## src/rtl/wu_decode_pkg.sv

```systemverilog
// Shared constants for the work-unit decode stage: option types, FSM states,
// delineator encodings and the default option field geometry.
package wu_decode_pkg;

  localparam int unsigned OPT_PER_INST_DEF = 32'd3;
  localparam int unsigned OPT_TYPE_W_DEF   = 32'd8;
  localparam int unsigned OPT_VALUE_W_DEF  = 32'd8;

  localparam int unsigned OPT_NOP       = 32'd0;
  localparam int unsigned OPT_OP        = 32'd1;
  localparam int unsigned OPT_NUM_LANES = 32'd2;
  localparam int unsigned OPT_STRIDE    = 32'd3;
  localparam int unsigned OPT_TAG       = 32'd4;

  localparam logic [1:0] DL_MOM     = 2'b00;
  localparam logic [1:0] DL_SOM     = 2'b01;
  localparam logic [1:0] DL_EOM     = 2'b10;
  localparam logic [1:0] DL_SOM_EOM = 2'b11;

  localparam logic [1:0] ST_IDLE  = 2'd0;
  localparam logic [1:0] ST_ACCUM = 2'd1;
  localparam logic [1:0] ST_EMIT  = 2'd2;

  function automatic logic dl_starts(input logic [1:0] dl);
    return (dl == DL_SOM) || (dl == DL_SOM_EOM);
  endfunction

  function automatic logic dl_ends(input logic [1:0] dl);
    return (dl == DL_EOM) || (dl == DL_SOM_EOM);
  endfunction

endpackage

```

## src/rtl/wud_fifo.sv

```systemverilog
// Generic synchronous FIFO with a registered count and a registered
// almost-full flag; writes while full are dropped and flagged.
module wud_fifo #(
  parameter int unsigned DW       = 32'd8,
  parameter int unsigned DEPTH    = 32'd4,
  parameter int unsigned AF_LEVEL = 32'd2
) (
  input  logic          clk,
  input  logic          rst_n,
  input  logic          wr_en_i,
  input  logic [DW-1:0] wr_data_i,
  input  logic          rd_en_i,
  output logic [DW-1:0] rd_data_o,
  output logic          empty_o,
  output logic          almost_full_o,
  output logic          overflow_o
);
  localparam int unsigned AW = $clog2(DEPTH);

  logic [DW-1:0] mem_q [DEPTH];
  logic [AW-1:0] wr_ptr_q, wr_ptr_d, rd_ptr_q, rd_ptr_d;
  logic [AW:0]   count_q, count_d;
  logic          af_q, af_d, push_s, pop_s, full_s;

  // Next-state pointers, count and almost-full level.
  always_comb begin
    full_s   = (count_q == (AW+1)'(DEPTH));
    push_s   = wr_en_i & ~full_s;
    pop_s    = rd_en_i & (count_q != '0);
    wr_ptr_d = push_s ? (wr_ptr_q + AW'(32'd1)) : wr_ptr_q;
    rd_ptr_d = pop_s ? (rd_ptr_q + AW'(32'd1)) : rd_ptr_q;
    count_d  = count_q + (AW+1)'(push_s) - (AW+1)'(pop_s);
    af_d     = (count_d >= (AW+1)'(AF_LEVEL));
  end

  // Storage and control registers; reset flushes the buffer.
  always_ff @(posedge clk or negedge rst_n) begin
    if (!rst_n) begin
      for (int i = 0; i < int'(DEPTH); i++) mem_q[i] <= '0;
      wr_ptr_q <= '0;
      rd_ptr_q <= '0;
      count_q  <= '0;
      af_q     <= 1'b0;
    end else begin
      if (push_s) mem_q[wr_ptr_q] <= wr_data_i;
      wr_ptr_q <= wr_ptr_d;
      rd_ptr_q <= rd_ptr_d;
      count_q  <= count_d;
      af_q     <= af_d;
    end
  end

  assign rd_data_o     = mem_q[rd_ptr_q];
  assign empty_o       = (count_q == '0);
  assign almost_full_o = af_q;
  assign overflow_o    = wr_en_i & full_s;

endmodule

```

## src/rtl/wu_decode.sv

```systemverilog
// Work-unit decode: buffers option words from wu_memory and folds each
// SOM..EOM instruction into one registered record handed to mcntl.
module wu_decode
  import wu_decode_pkg::*;
#(
  parameter int unsigned OPT_PER_INST = OPT_PER_INST_DEF,
  parameter int unsigned OPT_TYPE_W   = OPT_TYPE_W_DEF,
  parameter int unsigned OPT_VALUE_W  = OPT_VALUE_W_DEF,
  parameter int unsigned FIFO_DEPTH   = 32'd4,
  parameter int unsigned SKID         = 32'd2
) (
  input  logic                                clk,
  input  logic                                reset_poweron,
  input  logic                                wum__wud__valid,
  input  logic [1:0]                          wum__wud__icntl,
  input  logic [1:0]                          wum__wud__dcntl,
  input  logic [OPT_PER_INST*OPT_TYPE_W-1:0]  wum__wud__option_type,
  input  logic [OPT_PER_INST*OPT_VALUE_W-1:0] wum__wud__option_value,
  output logic                                wud__wuf__stall,
  output logic                                wud__mcntl__valid,
  input  logic                                mcntl__wud__ready,
  output logic [OPT_VALUE_W-1:0]              wud__mcntl__op,
  output logic [OPT_VALUE_W-1:0]              wud__mcntl__num_lanes,
  output logic [OPT_VALUE_W-1:0]              wud__mcntl__stride,
  output logic [OPT_VALUE_W-1:0]              wud__mcntl__tag,
  output logic [3:0]                          wud__mcntl__num_desc,
  output logic                                wud__mcntl__opt_err,
  output logic                                wud__mcntl__proto_err
);
  localparam int unsigned TY_W   = OPT_PER_INST * OPT_TYPE_W;
  localparam int unsigned VA_W   = OPT_PER_INST * OPT_VALUE_W;
  localparam int unsigned WORD_W = 32'd4 + TY_W + VA_W;

  logic [WORD_W-1:0]      wr_word_s, head_s;
  logic [1:0]             head_ic_s, head_dc_s;
  logic [TY_W-1:0]        head_ty_s;
  logic [VA_W-1:0]        head_va_s;
  logic                   empty_s, ovf_s, pop_s, start_s, end_s;
  logic [1:0]             state_q, state_d;
  logic                   valid_q, valid_d, perr_q, perr_d, bubble_q, bubble_d;
  logic [OPT_VALUE_W-1:0] op_q, op_d, lanes_q, lanes_d, stride_q, stride_d, tag_q, tag_d;
  logic [OPT_VALUE_W-1:0] m_op_s, m_lanes_s, m_stride_s, m_tag_s;
  logic [3:0]             nd_q, nd_d, m_nd_s;
  logic                   oerr_q, oerr_d, m_oerr_s;

  assign wr_word_s = {wum__wud__icntl, wum__wud__dcntl, wum__wud__option_type, wum__wud__option_value};

  wud_fifo #(
    .DW      (WORD_W),
    .DEPTH   (FIFO_DEPTH),
    .AF_LEVEL(FIFO_DEPTH - SKID)
  ) u_fifo (
    .clk          (clk),
    .rst_n        (reset_poweron),
    .wr_en_i      (wum__wud__valid),
    .wr_data_i    (wr_word_s),
    .rd_en_i      (pop_s),
    .rd_data_o    (head_s),
    .empty_o      (empty_s),
    .almost_full_o(wud__wuf__stall),
    .overflow_o   (ovf_s)
  );

  assign head_ic_s = head_s[WORD_W-1 -: 2];
  assign head_dc_s = head_s[WORD_W-3 -: 2];
  assign head_ty_s = head_s[TY_W+VA_W-1 -: TY_W];
  assign head_va_s = head_s[VA_W-1:0];
  assign start_s   = dl_starts(head_ic_s);
  assign end_s     = dl_ends(head_ic_s);

  // Merge the head word onto the current record (cleared first on a start word).
  always_comb begin
    if (start_s) begin
      m_op_s = '0; m_lanes_s = '0; m_stride_s = '0; m_tag_s = '0; m_nd_s = 4'd0; m_oerr_s = 1'b0;
    end else begin
      m_op_s = op_q; m_lanes_s = lanes_q; m_stride_s = stride_q; m_tag_s = tag_q;
      m_nd_s = nd_q; m_oerr_s = oerr_q;
    end
    for (int i = 0; i < int'(OPT_PER_INST); i++) begin
      case (head_ty_s[i*OPT_TYPE_W +: OPT_TYPE_W])
        OPT_TYPE_W'(OPT_NOP):       m_oerr_s   = m_oerr_s;
        OPT_TYPE_W'(OPT_OP):        m_op_s     = head_va_s[i*OPT_VALUE_W +: OPT_VALUE_W];
        OPT_TYPE_W'(OPT_NUM_LANES): m_lanes_s  = head_va_s[i*OPT_VALUE_W +: OPT_VALUE_W];
        OPT_TYPE_W'(OPT_STRIDE):    m_stride_s = head_va_s[i*OPT_VALUE_W +: OPT_VALUE_W];
        OPT_TYPE_W'(OPT_TAG):       m_tag_s    = head_va_s[i*OPT_VALUE_W +: OPT_VALUE_W];
        default:                    m_oerr_s   = 1'b1;
      endcase
    end
    if (dl_starts(head_dc_s) && (m_nd_s != 4'd15)) begin
      m_nd_s = m_nd_s + 4'd1;
    end else begin
      m_nd_s = m_nd_s;
    end
  end

  // Decode FSM; a one-cycle bubble follows each accepted record before popping resumes.
  always_comb begin
    state_d = state_q; op_d = op_q; lanes_d = lanes_q; stride_d = stride_q; tag_d = tag_q;
    nd_d = nd_q; oerr_d = oerr_q; pop_s = 1'b0; bubble_d = 1'b0; perr_d = ovf_s;
    case (state_q)
      ST_IDLE, ST_ACCUM: begin
        if (!empty_s && !bubble_q) begin
          pop_s = 1'b1;
          if (start_s || (state_q == ST_ACCUM)) begin
            op_d = m_op_s; lanes_d = m_lanes_s; stride_d = m_stride_s; tag_d = m_tag_s;
            nd_d = m_nd_s; oerr_d = m_oerr_s;
            state_d = end_s ? ST_EMIT : ST_ACCUM;
            perr_d = ovf_s | (start_s & (state_q == ST_ACCUM));
          end else begin
            perr_d = 1'b1;
          end
        end else begin
          pop_s = 1'b0;
        end
      end
      ST_EMIT: begin
        if (mcntl__wud__ready) begin
          state_d  = ST_IDLE;
          bubble_d = 1'b1;
        end else begin
          state_d = ST_EMIT;
        end
      end
      default: state_d = ST_IDLE;
    endcase
    valid_d = (state_d == ST_EMIT);
  end

  // State and output registers.
  always_ff @(posedge clk or negedge reset_poweron) begin
    if (!reset_poweron) begin
      state_q <= ST_IDLE; valid_q <= 1'b0; perr_q <= 1'b0; bubble_q <= 1'b0;
      op_q <= '0; lanes_q <= '0; stride_q <= '0; tag_q <= '0; nd_q <= 4'd0; oerr_q <= 1'b0;
    end else begin
      state_q <= state_d; valid_q <= valid_d; perr_q <= perr_d; bubble_q <= bubble_d;
      op_q <= op_d; lanes_q <= lanes_d; stride_q <= stride_d; tag_q <= tag_d;
      nd_q <= nd_d; oerr_q <= oerr_d;
    end
  end

  assign wud__mcntl__valid     = valid_q;
  assign wud__mcntl__op        = op_q;
  assign wud__mcntl__num_lanes = lanes_q;
  assign wud__mcntl__stride    = stride_q;
  assign wud__mcntl__tag       = tag_q;
  assign wud__mcntl__num_desc  = nd_q;
  assign wud__mcntl__opt_err   = oerr_q;
  assign wud__mcntl__proto_err = perr_q;

endmodule

```

## config.mk

```make
export PLATFORM = asap7
export DESIGN_NAME = wu_decode
export DESIGN_NICKNAME = d
export VERILOG_FILES = /design/src/rtl/wu_decode_pkg.sv /design/src/rtl/wud_fifo.sv /design/src/rtl/wu_decode.sv
export SDC_FILE = /design/constraint.sdc
export NUM_CORES = 1
export LEC_CHECK = 0
export BUFFER_PORTS_ARGS = -buffer_cell BUFx2_ASAP7_75t_R
export CORE_MARGIN = 1.5
export CORE_UTILIZATION = 55
export CORNER = TC
export CTS_CLUSTER_DIAMETER = 30
export DETAILED_ROUTE_END_ITERATION = 10
export PLACE_DENSITY = 0.8
export SYNTH_ARGS = -nofsm -noshare
export SYNTH_HDL_FRONTEND = slang
export SYNTH_SLANG_ARGS = --single-unit
export TNS_END_PERCENT = 100
```

## constraint.sdc

```tcl
# times in ps, capacitances in fF
create_clock -name clk -period 1180 [get_ports clk]
set_clock_uncertainty 10 [all_clocks]
set_input_delay 59 -clock clk [delete_from_list [all_inputs] [get_ports clk]]
set_output_delay 59 -clock clk [all_outputs]
set_load 10 [all_outputs]
```

==> results.md, run 1 <==
* Cells after Synth at 1,314
* Clock-pin slew of the registers on the worst-case setup and hold paths at 17 ps
* Mean instance size in the synthesized netlist at 0.148 um^2
* Number of levels the H-tree was split into at 1
* GRT Util Overall at 10.1%
* Die Span X at 21.8 um
* Post-Place Cells at 1,722
* Worst Hold Margin at about 5.1 ps
* Pre-Repair DR Iteration Count at 4
* Share of the synthesized area in the top cell type at 49.4%
* Pwr Total at roughly 1600 uW
* Routed wire length at 4080 um
* Number of buffer cells added on primary ports at 94
* Proportion of synthesized flip-flops having asynchronous set or reset at 100%
* Cells taking the most area after synthesis: DFFASRHQNx1_ASAP7_75t_R 49%, AO21x1_ASAP7_75t_R 11%, NOR2x1_ASAP7_75t_R 9.1%
* Die Footprint at 474 um^2
* Required time of the critical path at 1248 ps
* GRT Residual Overflow at 0
* Count of nets left with antenna violations after detail routing at 0
* GP Congestion at approximately 0.58
* Summed negative setup slack over all endpoints at 0 ps
* Non-Filler Instances at 1,891
* Via count of the first global-routing pass at 12,300
* CTS tree: built
* Relative slew slack at 4.81%
* Max-capacitance violation count at 0
* Vias post-DR at 13,700
* Placement-stage worst setup slack at 512 ps
* Total number of placement rows at slightly below 70
* Setup-violating endpoint count in the final report at 0
* Final period utilization at 57.1%
* Number of clock sinks seen by CTS at roughly 250
* Antenna cells at 0
* Flop and latch count out of synthesis at 253
* HPWL after DPL at roughly 2600 um
* Result of the run: completed
* Final setup margin at 506 ps
* Biggest area consumer among synthesized cells: DFFASRHQNx1_ASAP7_75t_R
* Maximum ir drop on the vdd rail at 3.15 mV
* Top achievable clock speed at around 1.5 GHz
* Post-synth top cells: 253 x DFFASRHQNx1_ASAP7_75t_R, 248 x AO21x1_ASAP7_75t_R, 201 x NOR2x1_ASAP7_75t_R
* Remaining DRCs at 0
* Critical path capture point type: register
* Maximum clock insertion buffer count at 3
* Clock root buffer master: BUFx4_ASAP7_75t_R
* Sequential fraction of the synthesis area at 49.4%
* Setup repair after global routing missed its margin: no
* Clock insertion delay at the later pin of the skew report at 103 ps
* Max Fanout on Critical Path at 73
* Count of routing violations after the opening detailed-route iteration at 374
* CTS buffer count at 30
* Vertical die dimension at around 22 um
* Top-count cell post-synth: DFFASRHQNx1_ASAP7_75t_R
* Fraction of layout instances using a drive strength above 1 at 27.0%
* Max-slew violation count at 0
* M4 wirelength from detailed routing at 574 um
* WL M2 at 1420 um
* Average routed wire per standard cell at about 2.2 um
* Static leakage power at 0.143 uW
* Area Growth Syn to Fin at 16.9%
* Pwr/cell area at 6960 nW/um^2
* Number of distinct library cells after synthesis at 42
* Hold crit path type: input port to register
* Netlist area before placement at 194 um^2
* DR WL M3 at 1990 um
* Worst reg-to-reg setup slack at 506 ps
* Measured slew at the worst slew-check pin at 305 ps
* Most frequently used flop master after synthesis: DFFASRHQNx1_ASAP7_75t_R
* CP arrival at 742 ps
* Initial core utilization at 55.6%
* Vias per inst at 7.23
* Critical path launch point type: register
* Wire length of the first global-routing pass at 6470 um
* Fin nets at 1,793
* Pin count of the biggest net entering global routing at 150
* WS Path Type: register to register
* I/O pin count at 96
* Count of final hold-check violations at 0
* Placeable core area at roughly 350 um^2
* Synthesis Warnings at 1
* Period minus WS final at 674 ps
[cell usage in the layout, fill, tap and decap left out, types with 10 or more instances in the layout]
master / synthesis / final
TIEHIx1_ASAP7_75t_R: 1 / 253
AO221x1_ASAP7_75t_R: 17 / 17
NOR2x1_ASAP7_75t_R: 201 / 201
OA21x2_ASAP7_75t_R: 18 / 18
OR2x2_ASAP7_75t_R: 42 / 42
OR4x1_ASAP7_75t_R: 11 / 11
OA211x2_ASAP7_75t_R: 53 / 53
OAI21x1_ASAP7_75t_R: 32 / 32
INVx1_ASAP7_75t_R: 100 / 100
AND2x2_ASAP7_75t_R: 56 / 56
OR3x1_ASAP7_75t_R: 19 / 19
OAI22x1_ASAP7_75t_R: 10 / 10
AO21x1_ASAP7_75t_R: 248 / 248
XNOR2x2_ASAP7_75t_R: 11 / 11
BUFx2_ASAP7_75t_R: 71 / 222
BUFx8_ASAP7_75t_R: 0 / 32
AND4x1_ASAP7_75t_R: 16 / 16
AOI211x1_ASAP7_75t_R: 17 / 17
NAND2x1_ASAP7_75t_R: 56 / 56
DFFASRHQNx1_ASAP7_75t_R: 253 / 253
AOI21x1_ASAP7_75t_R: 11 / 11
[worst max-delay path, stage by stage, from the launching register on]
cell	delay, ps
DFFASRHQNx1_ASAP7_75t_R	63
BUFx3_ASAP7_75t_R	71
BUFx3_ASAP7_75t_R	99
AND2x2_ASAP7_75t_R	50
AOI211x1_ASAP7_75t_R	15
OR4x1_ASAP7_75t_R	55
OR4x1_ASAP7_75t_R	95
AND4x1_ASAP7_75t_R	66
OR2x2_ASAP7_75t_R	58
AOI22x1_ASAP7_75t_R	22
[per-stage QoR]
step | util (%) | instance area [um^2]
5_1_grt | 64.9 | 227
6_report | 64.9 | 227
2_1_floorplan | - | 205
4_1_cts | 64.7 | 226
3_5_place_dp | 60.2 | 210
3_3_place_gp | 60.2 | 210
[timing repair]
action                                  4_1_cts  5_1_grt
setup buffers                                 0        0
endpoints found under the setup margin        0        0
hold endpoints to repair                    314       13
hold buffers                                112        7
[logic make-up after synthesis]
family,synth area share [%]
AND/OR/NAND/NOR,19.5
XOR/XNOR,0.909
buffers and inverters,5.86
flip-flops,49.4
other,0.0225
adder cells (fa/ha/maj),0.105
AO/OA/AOI/OAI,24.1
[flip-flops by register name, summed over array words and instances (netlist names)]
name	count
wud__mcntl__op	8
state_q	2
wud__mcntl__proto_err	1
wud__mcntl__num_lanes	8
u_fifo.wr_ptr_q	2
bubble_q	1
wud__mcntl__num_desc	4
u_fifo.count_q	3
wud__mcntl__tag	8
u_fifo.almost_full_o	1
u_fifo.rd_ptr_q	2
wud__mcntl__stride	8
u_fifo.mem_q	204
wud__mcntl__opt_err	1
[power by group]
group	internal, uW	switching, uW
registers	426	90.7
clock network	113	86.1
logic	376	486
total	915	663
[final cells by class]
class	count	area, um^2
sequential	253	95.9
inverter	102	4.51
clock buffer	48	7.14
tap	138	4.02
timing repair buffer	224	17.3
tie	253	11.1
multi-input combinational	872	86.7
fill	1778	122
clock inverter	1	0.0729
[routing by layer]
layer | up-vias | global-route usage, %
M4 | 100 | 2.59
M5 | 2 | 1.81
M3 | 975 | 20.4
M7 | - | 0
M2 | 7522 | 25.0
M6 | 0 | 0
M1 | 5065 | -
[final timing paths]
kind	from	to	cells past startpoint
hold / removal	wum__wud__option_value[16]	u_fifo.mem_q[172]	4
setup reg to reg	u_fifo.rd_ptr_q[0]	wud__mcntl__op[3]	9
setup / recovery	u_fifo.rd_ptr_q[0]	wud__mcntl__op[3]	9
hold reg to reg	wud__mcntl__opt_err	wud__mcntl__opt_err	1
min in group asynchronous	reset_poweron	u_fifo.mem_q[180]	5
max in group asynchronous	reset_poweron	u_fifo.mem_q[199]	6
(Power assumes the default switching activity.)
==> run 2: changes to the inputs <==
--- a/config.mk
+++ b/config.mk
@@ -11,7 +11,7 @@
 export CORNER = TC
 export CTS_CLUSTER_DIAMETER = 30
 export DETAILED_ROUTE_END_ITERATION = 10
-export PLACE_DENSITY = 0.8
+export PLACE_DENSITY = 0.83
 export SYNTH_ARGS = -nofsm -noshare
 export SYNTH_HDL_FRONTEND = slang
 export SYNTH_SLANG_ARGS = --single-unit
==> constraint.sdc (replaced) <==
# times in ps, capacitances in fF
create_clock -name clk -period 580 [get_ports clk]
set_clock_uncertainty 10 [all_clocks]
set_input_delay 29 -clock clk [delete_from_list [all_inputs] [get_ports clk]]
set_output_delay 29 -clock clk [all_outputs]
set_load 10 [all_outputs]
==> results.md, run 2 (synthesis results as in run 1) <==
* Result of the run: finished with violations
* Violated checks: max-slew violations
* Static leakage power at 0.156 uW (+9.2%)
* Required time of the critical path at 648 ps (-601 ps)
* Pin count of the biggest net entering global routing at 106 (-29%)
* Clock root buffer master: BUFx4_ASAP7_75t_R
* Average routed wire per standard cell at 2.10 um (-2.7%)
* Number of buffer cells added on primary ports at 94 (unchanged)
* Critical path, cell by cell: BUFx6f -> AND2x2 -> AOI211x1 -> OR4x1 -> OR4x1 -> BUFx3 -> AO21x2 -> OR3x1 -> AOI22x1
* Placement-stage worst setup slack at 105 ps (-407 ps)
* I/O pin count at 96 (unchanged)
* Gate family responsible for the most delay along the worst path: simple AND/OR/NAND/NOR gates
* Count of routing violations after the opening detailed-route iteration at 445 (+19%)
* Period minus WS final at 504 ps (-171 ps)
* Fraction of layout instances using a drive strength above 1 at 33.2% (+6.1 points)
* Post-Place Cells at 1,728 (+0.35%)
* Placeable core area at 349 um^2 (unchanged)
* Clock-pin slew of the registers on the worst-case setup and hold paths at 17 ps (about the same)
* Initial core utilization at 55.6% (unchanged)
* Commonest cells after routing, fill and taps aside: 371 x BUFx2_ASAP7_75t_R, 253 x DFFASRHQNx1_ASAP7_75t_R, 253 x TIEHIx1_ASAP7_75t_R
* Number of levels the H-tree was split into at 1 (unchanged)
* GP Congestion at 0.580 (+0.66%)
* CP arrival at 571 ps (-171 ps)
* Final period utilization at 86.8% (+30 points)
* Die Footprint at 474 um^2 (unchanged)
* Measured slew at the worst slew-check pin at 352 ps (+47.0 ps)
* Setup-violating endpoint count in the final report at 0 (unchanged)
* Maximum ir drop on the vdd rail at 6.87 mV (+120%)
* Die Span X at 21.8 um (unchanged)
* Remaining DRCs at 0 (unchanged)
* Routed wire length at 4300 um (+5.6%)
* Wire length of the first global-routing pass at 6870 um (+6.1%)
* Pre-Repair DR Iteration Count at 4 (unchanged)
* Most common library cell in the layout ignoring fill and taps: BUFx2_ASAP7_75t_R
* Critical path launch point type: register
* Flip-flop count of the largest register after layout at 204 (unchanged)
* CTS buffer count at 30 (unchanged)
* Relative slew slack at -9.86% (-15 points)
* Via count of the first global-routing pass at 13,400 (+8.7%)
* Antenna cells at 0 (unchanged)
* Worst Hold Margin at 4.59 ps (-0.546 ps)
* Cell repeated most along the worst path: OR4x1_ASAP7_75t_R
* Max-slew violation count at 32 (+32)
* Hold crit path type: input port to asynchronous set/reset pin
* Pwr/cell area at 14,000 nW/um^2 (+100%)
* Vias post-DR at 14,700 (+7.3%)
* Most flop-heavy register: u_fifo.mem_q
* CTS tree: built
* Number of clock sinks seen by CTS at 253 (unchanged)
* Top achievable clock speed at 1.99 GHz (+34%)
* Setup repair after global routing missed its margin: no
* Count of final hold-check violations at 0 (unchanged)
* HPWL after DPL at 2700 um (+3.3%)
* Fin nets at 1,949 (+8.7%)
* Clock insertion delay at the later pin of the skew report at 105 ps (+3 ps)
* Non-Filler Instances at 2,052 (+8.5%)
* Worst path slowest cell: DFFASRHQNx1_ASAP7_75t_R
* GRT Residual Overflow at 0 (unchanged)
* Vertical die dimension at 21.8 um (unchanged)
* Final setup margin at 76.5 ps (-429 ps)
* Vias per inst at 7.14 (-1.1%)
* Area Growth Syn to Fin at 23.3%
* Total number of placement rows at 69 (unchanged)
* Max-capacitance violation count at 0 (unchanged)
* Maximum cell stage delay along the critical path at 67 ps (-32 ps)
* Maximum clock insertion buffer count at 3 (unchanged)
* Summed negative setup slack over all endpoints at 0 ps (unchanged)
* Count of nets left with antenna violations after detail routing at 0 (unchanged)
* Depth of the critical timing path with buffers and inverters included at 9 (unchanged)
* Final Util at 68.5% (+3.6 points)
* WS Path Type: register to register
* Max Fanout on Critical Path at 90 (+23%)
* Crit path buf inv count at 2 (unchanged)
* Worst Reg-to-Reg Cells at 9 (unchanged)
* GRT Util Overall at 10.8% (+0.62 points)
* Critical path capture point type: register
==> run 2: changes by cell type in the layout (fill, tap and decap cells not counted), sizes merged <==
| cell | before | now |
|---|---|---|
| BUF | 272 | 433 |
==> run 2: power by group <==
part	switching, uW	internal (uW)	leakage, uW
clock	183	266	0.0111
sequential	186	867	0.0427
combinational	1020	827	0.102
==> run 2: final timing paths <==
| check | from | slack, ps | to |
|---|---|---|---|
| min in group clk | wum__wud__icntl[1] | 7 | u_fifo.mem_q[103] |
| min reg2reg | wud__mcntl__op[4] | 47 | wud__mcntl__op[4] |
| max in group asynchronous | reset_poweron | 481 | u_fifo.mem_q[103] |
| max | u_fifo.rd_ptr_q[0] | 76 | wud__mcntl__op[2] |
| max reg2reg | u_fifo.rd_ptr_q[0] | 76 | wud__mcntl__op[2] |
| min | reset_poweron | 5 | u_fifo.mem_q[76] |
==> run 2: metrics by stage <==
stage / cell area [um^2] / total power, uW
5_1_grt: 239 / 3460
3_3_place_gp: 211 / 2760
6_report: 239 / 3350
2_1_floorplan: 205 / 2590
3_5_place_dp: 211 / 2790
4_1_cts: 239 / 3320
==> run 2: area by class of cell <==
cell class	instances	area [um^2]
tap	138	4.02
multi-input combinational	872	86.7
timing repair buffer	380	28.8
sequential	253	95.9
clock inverter	1	0.102
clock buffer	53	8.22
tie	253	11.1
inverter	102	4.51
fill	1611	110
==> run 2: routing by layer <==
layer | wire, um | vias to the layer above | global-route usage, %
M7 | 0 | - | 0
M2 | 1420 | 7908 | 25.8
M1 | - | 5382 | -
M3 | 2170 | 1264 | 22.8
M6 | 0 | 0 | 0
M4 | 620 | 101 | 2.13
M5 | 96 | 2 | 1.74
==> run 2: repair_timing <==
item	in CTS	in global routing
hold buffers	270	0
endpoints found under the hold margin	309	0
setup buffers	0	0
==> run 2: worst register-to-register path: stages (launching register included) <==
cell and delay, ps:
DFFASRHQNx1_ASAP7_75t_R 67, BUFx6f_ASAP7_75t_R 43, AND2x2_ASAP7_75t_R 100, AOI211x1_ASAP7_75t_R 15, OR4x1_ASAP7_75t_R 51, OR4x1_ASAP7_75t_R 50, BUFx3_ASAP7_75t_R 40, AO21x2_ASAP7_75t_R 45
OR3x1_ASAP7_75t_R 38, AOI22x1_ASAP7_75t_R 17
==> run 3: changes to the inputs <==
--- a/config.mk
+++ b/config.mk
@@ -12,6 +12,7 @@
 export CTS_CLUSTER_DIAMETER = 30
 export DETAILED_ROUTE_END_ITERATION = 10
 export PLACE_DENSITY = 0.83
+export RECOVER_POWER = 25
 export SYNTH_ARGS = -nofsm -noshare
 export SYNTH_HDL_FRONTEND = slang
 export SYNTH_SLANG_ARGS = --single-unit
==> results.md, run 3 (synthesis results as in run 1) <==
* Static leakage power at 0.156 uW (-0.37%)
* Vertical die dimension at 21.8 um (unchanged)
* Pin count of the biggest net entering global routing at 106 (unchanged)
* Fin nets at 1,949 (unchanged)
* Die Footprint at 474 um^2 (unchanged)
* GP Congestion at 0.580 (unchanged)
* Initial core utilization at 55.6% (unchanged)
* HPWL after DPL at 2700 um (unchanged)
* WS Path Type: register to register
* Fillcell total at 1,616 (+0.31%)
* DR WL M3 at 2160 um (-0.32%)
* Pre-Repair DR Iteration Count at 4 (unchanged)
* Via count of the first global-routing pass at 13,400 (unchanged)
* GRT Residual Overflow at 0 (unchanged)
* Final period utilization at 86.7% (about the same)
* Count of final hold-check violations at 0 (unchanged)
* Post-layout instance area at 239 um^2 (-0.13%)
* Number of levels the H-tree was split into at 1 (unchanged)
* Setup repair after global routing missed its margin: no
* Max-capacitance violation count at 1 (+1)
* Hold crit path type: input port to register
* Cell area reported after detailed placement at 211 um^2 (unchanged)
* Routed wire length at 4300 um (unchanged)
* Final setup margin at 76.9 ps (+0.450 ps)
* GRT Util Overall at 10.8% (unchanged)
* CTS buffer count at 30 (unchanged)
* Max Fanout on Critical Path at 90 (unchanged)
* Required time of the critical path at 647 ps (about the same)
* Critical path launch point type: register
* Number of buffer cells added on primary ports at 94 (unchanged)
* Post-CTS Setup Bufs at 0 (unchanged)
* Top achievable clock speed at 1.99 GHz (about the same)
* Number of clock sinks seen by CTS at 253 (unchanged)
* Placement-stage worst setup slack at 105 ps (unchanged)
* Pwr/cell area at 14,000 nW/um^2 (+0.13%)
* Flip-flop count of the largest register after layout at 204 (unchanged)
* CTS tree: built
* Clock insertion delay at the later pin of the skew report at 106 ps (about the same)
* Cts hold-fix bufs at 270 (unchanged)
* Antenna cells at 0 (unchanged)
* Count of nets left with antenna violations after detail routing at 0 (unchanged)
* Critical path capture point type: register
* Clock-pin slew of the registers on the worst-case setup and hold paths at 17 ps (about the same)
* Placeable core area at 349 um^2 (unchanged)
* Relative slew slack at -52.9% (-43 points)
* Fraction of layout instances using a drive strength above 1 at 33.2% (unchanged)
* Count of routing violations after the opening detailed-route iteration at 449 (+0.90%)
* Violated checks: max-capacitance violations, max-slew violations
* Wire length of the first global-routing pass at 6870 um (unchanged)
* Pwr Total at 3350 uW (about the same)
* Result of the run: finished with violations
* Commonest cells after routing, fill and taps aside: 375 x BUFx2_ASAP7_75t_R, 253 x DFFASRHQNx1_ASAP7_75t_R, 253 x TIEHIx1_ASAP7_75t_R
* Clock root buffer master: BUFx4_ASAP7_75t_R
* Setup-violating endpoint count in the final report at 0 (unchanged)
* Remaining DRCs at 0 (unchanged)
* Vias per inst at 7.16 (+0.18%)
* Average routed wire per standard cell at 2.10 um (unchanged)
* Die Span X at 21.8 um (unchanged)
* WL M2 at 1410 um (-0.42%)
* Worst Hold Margin at 7.12 ps (+2.53 ps)
* Most flop-heavy register: u_fifo.mem_q
* Maximum clock insertion buffer count at 3 (unchanged)
* Measured slew at the worst slew-check pin at 489 ps (+138 ps)
* Worst reg-to-reg setup slack at 77 ps (about the same)
* CP arrival at 570 ps (about the same)
* Period minus WS final at 503 ps (-0.450 ps)
* Total number of placement rows at 69 (unchanged)
* M4 wirelength from detailed routing at 623 um (+0.48%)
* Vias post-DR at 14,700 (+0.18%)
* Area Growth Syn to Fin at 23.2%
* Maximum ir drop on the vdd rail at 6.88 mV (about the same)
* Max-slew violation count at 238 (+640%)
* Summed negative setup slack over all endpoints at 0 ps (unchanged)
* Most common library cell in the layout ignoring fill and taps: BUFx2_ASAP7_75t_R
* I/O pin count at 96 (unchanged)
[run 3: cell types whose count changed in the layout (fill, tap and decap cells not counted)]
cell / before / now
BUFx2_ASAP7_75t_R: 371 / 375
BUFx10_ASAP7_75t_R: 4 / 3
BUFx3_ASAP7_75t_R: 6 / 5
BUFx6f_ASAP7_75t_R: 10 / 9
BUFx8_ASAP7_75t_R: 39 / 38
[run 3: power by group]
| part | leakage (uW) | internal (uW) | switching (uW) |
|---|---|---|---|
| Sequential | 0.0427 | 868 | 186 |
| Combinational | 0.102 | 827 | 1020 |
| Clock | 0.0111 | 266 | 182 |
| Total | 0.156 | 1960 | 1390 |
[run 3: layout make-up]
| type | count | area, um^2 | share of cell area [%] |
|---|---|---|---|
| clock inverter | 1 | 0.102 | 0.0427 |
| tie | 253 | 11.1 | 4.63 |
| multi-input combinational | 872 | 86.7 | 36.3 |
| clock buffer | 53 | 8.22 | 3.44 |
| sequential | 253 | 95.9 | 40.1 |
| timing repair buffer | 380 | 28.4 | 11.9 |
| inverter | 102 | 4.51 | 1.89 |
| tap | 138 | 4.02 | 1.68 |
[run 3: worst paths after layout]
| kind | start | endpoint | cells after the start |
|---|---|---|---|
| min | wum__wud__option_type[6] | u_fifo.mem_q[134] | 6 |
| min reg2reg | wud__mcntl__op[4] | wud__mcntl__op[4] | 1 |
| min in group asynchronous | reset_poweron | wud__mcntl__stride[6] | 5 |
| max | u_fifo.rd_ptr_q[0] | wud__mcntl__op[2] | 9 |
| max in group asynchronous | reset_poweron | u_fifo.mem_q[45] | 6 |
| max reg2reg | u_fifo.rd_ptr_q[0] | wud__mcntl__op[2] | 9 |
[run 3: worst max-delay path: stages (launching register included)]
cell                     delay [ps]
DFFASRHQNx1_ASAP7_75t_R          67
BUFx6f_ASAP7_75t_R               43
AND2x2_ASAP7_75t_R               48
AOI211x1_ASAP7_75t_R             15
OR4x1_ASAP7_75t_R                51
OR4x1_ASAP7_75t_R                50
BUFx3_ASAP7_75t_R                39
AO21x2_ASAP7_75t_R               44
OR3x1_ASAP7_75t_R                37
AOI22x1_ASAP7_75t_R              17
[run 3: per-layer routing]
metal / up-vias / GRT usage [%] / share of wire (%)
M7: - / 0 / 0
M4: 110 / 2.13 / 14
M2: 7929 / 25.8 / 33
M3: 1263 / 22.8 / 50
M5: 0 / 1.74 / 2.4
M1: 5382 / - / -
M6: 0 / 0 / 0
[run 3: stage by stage]
stage / utilization, % / std cells
finish: 68.5 / 2052
global route: 68.5 / 2052
CTS: 68.5 / 2052
detailed placement: 60.5 / 1728
global placement: 60.5 / 1728
floorplan: - / 1566
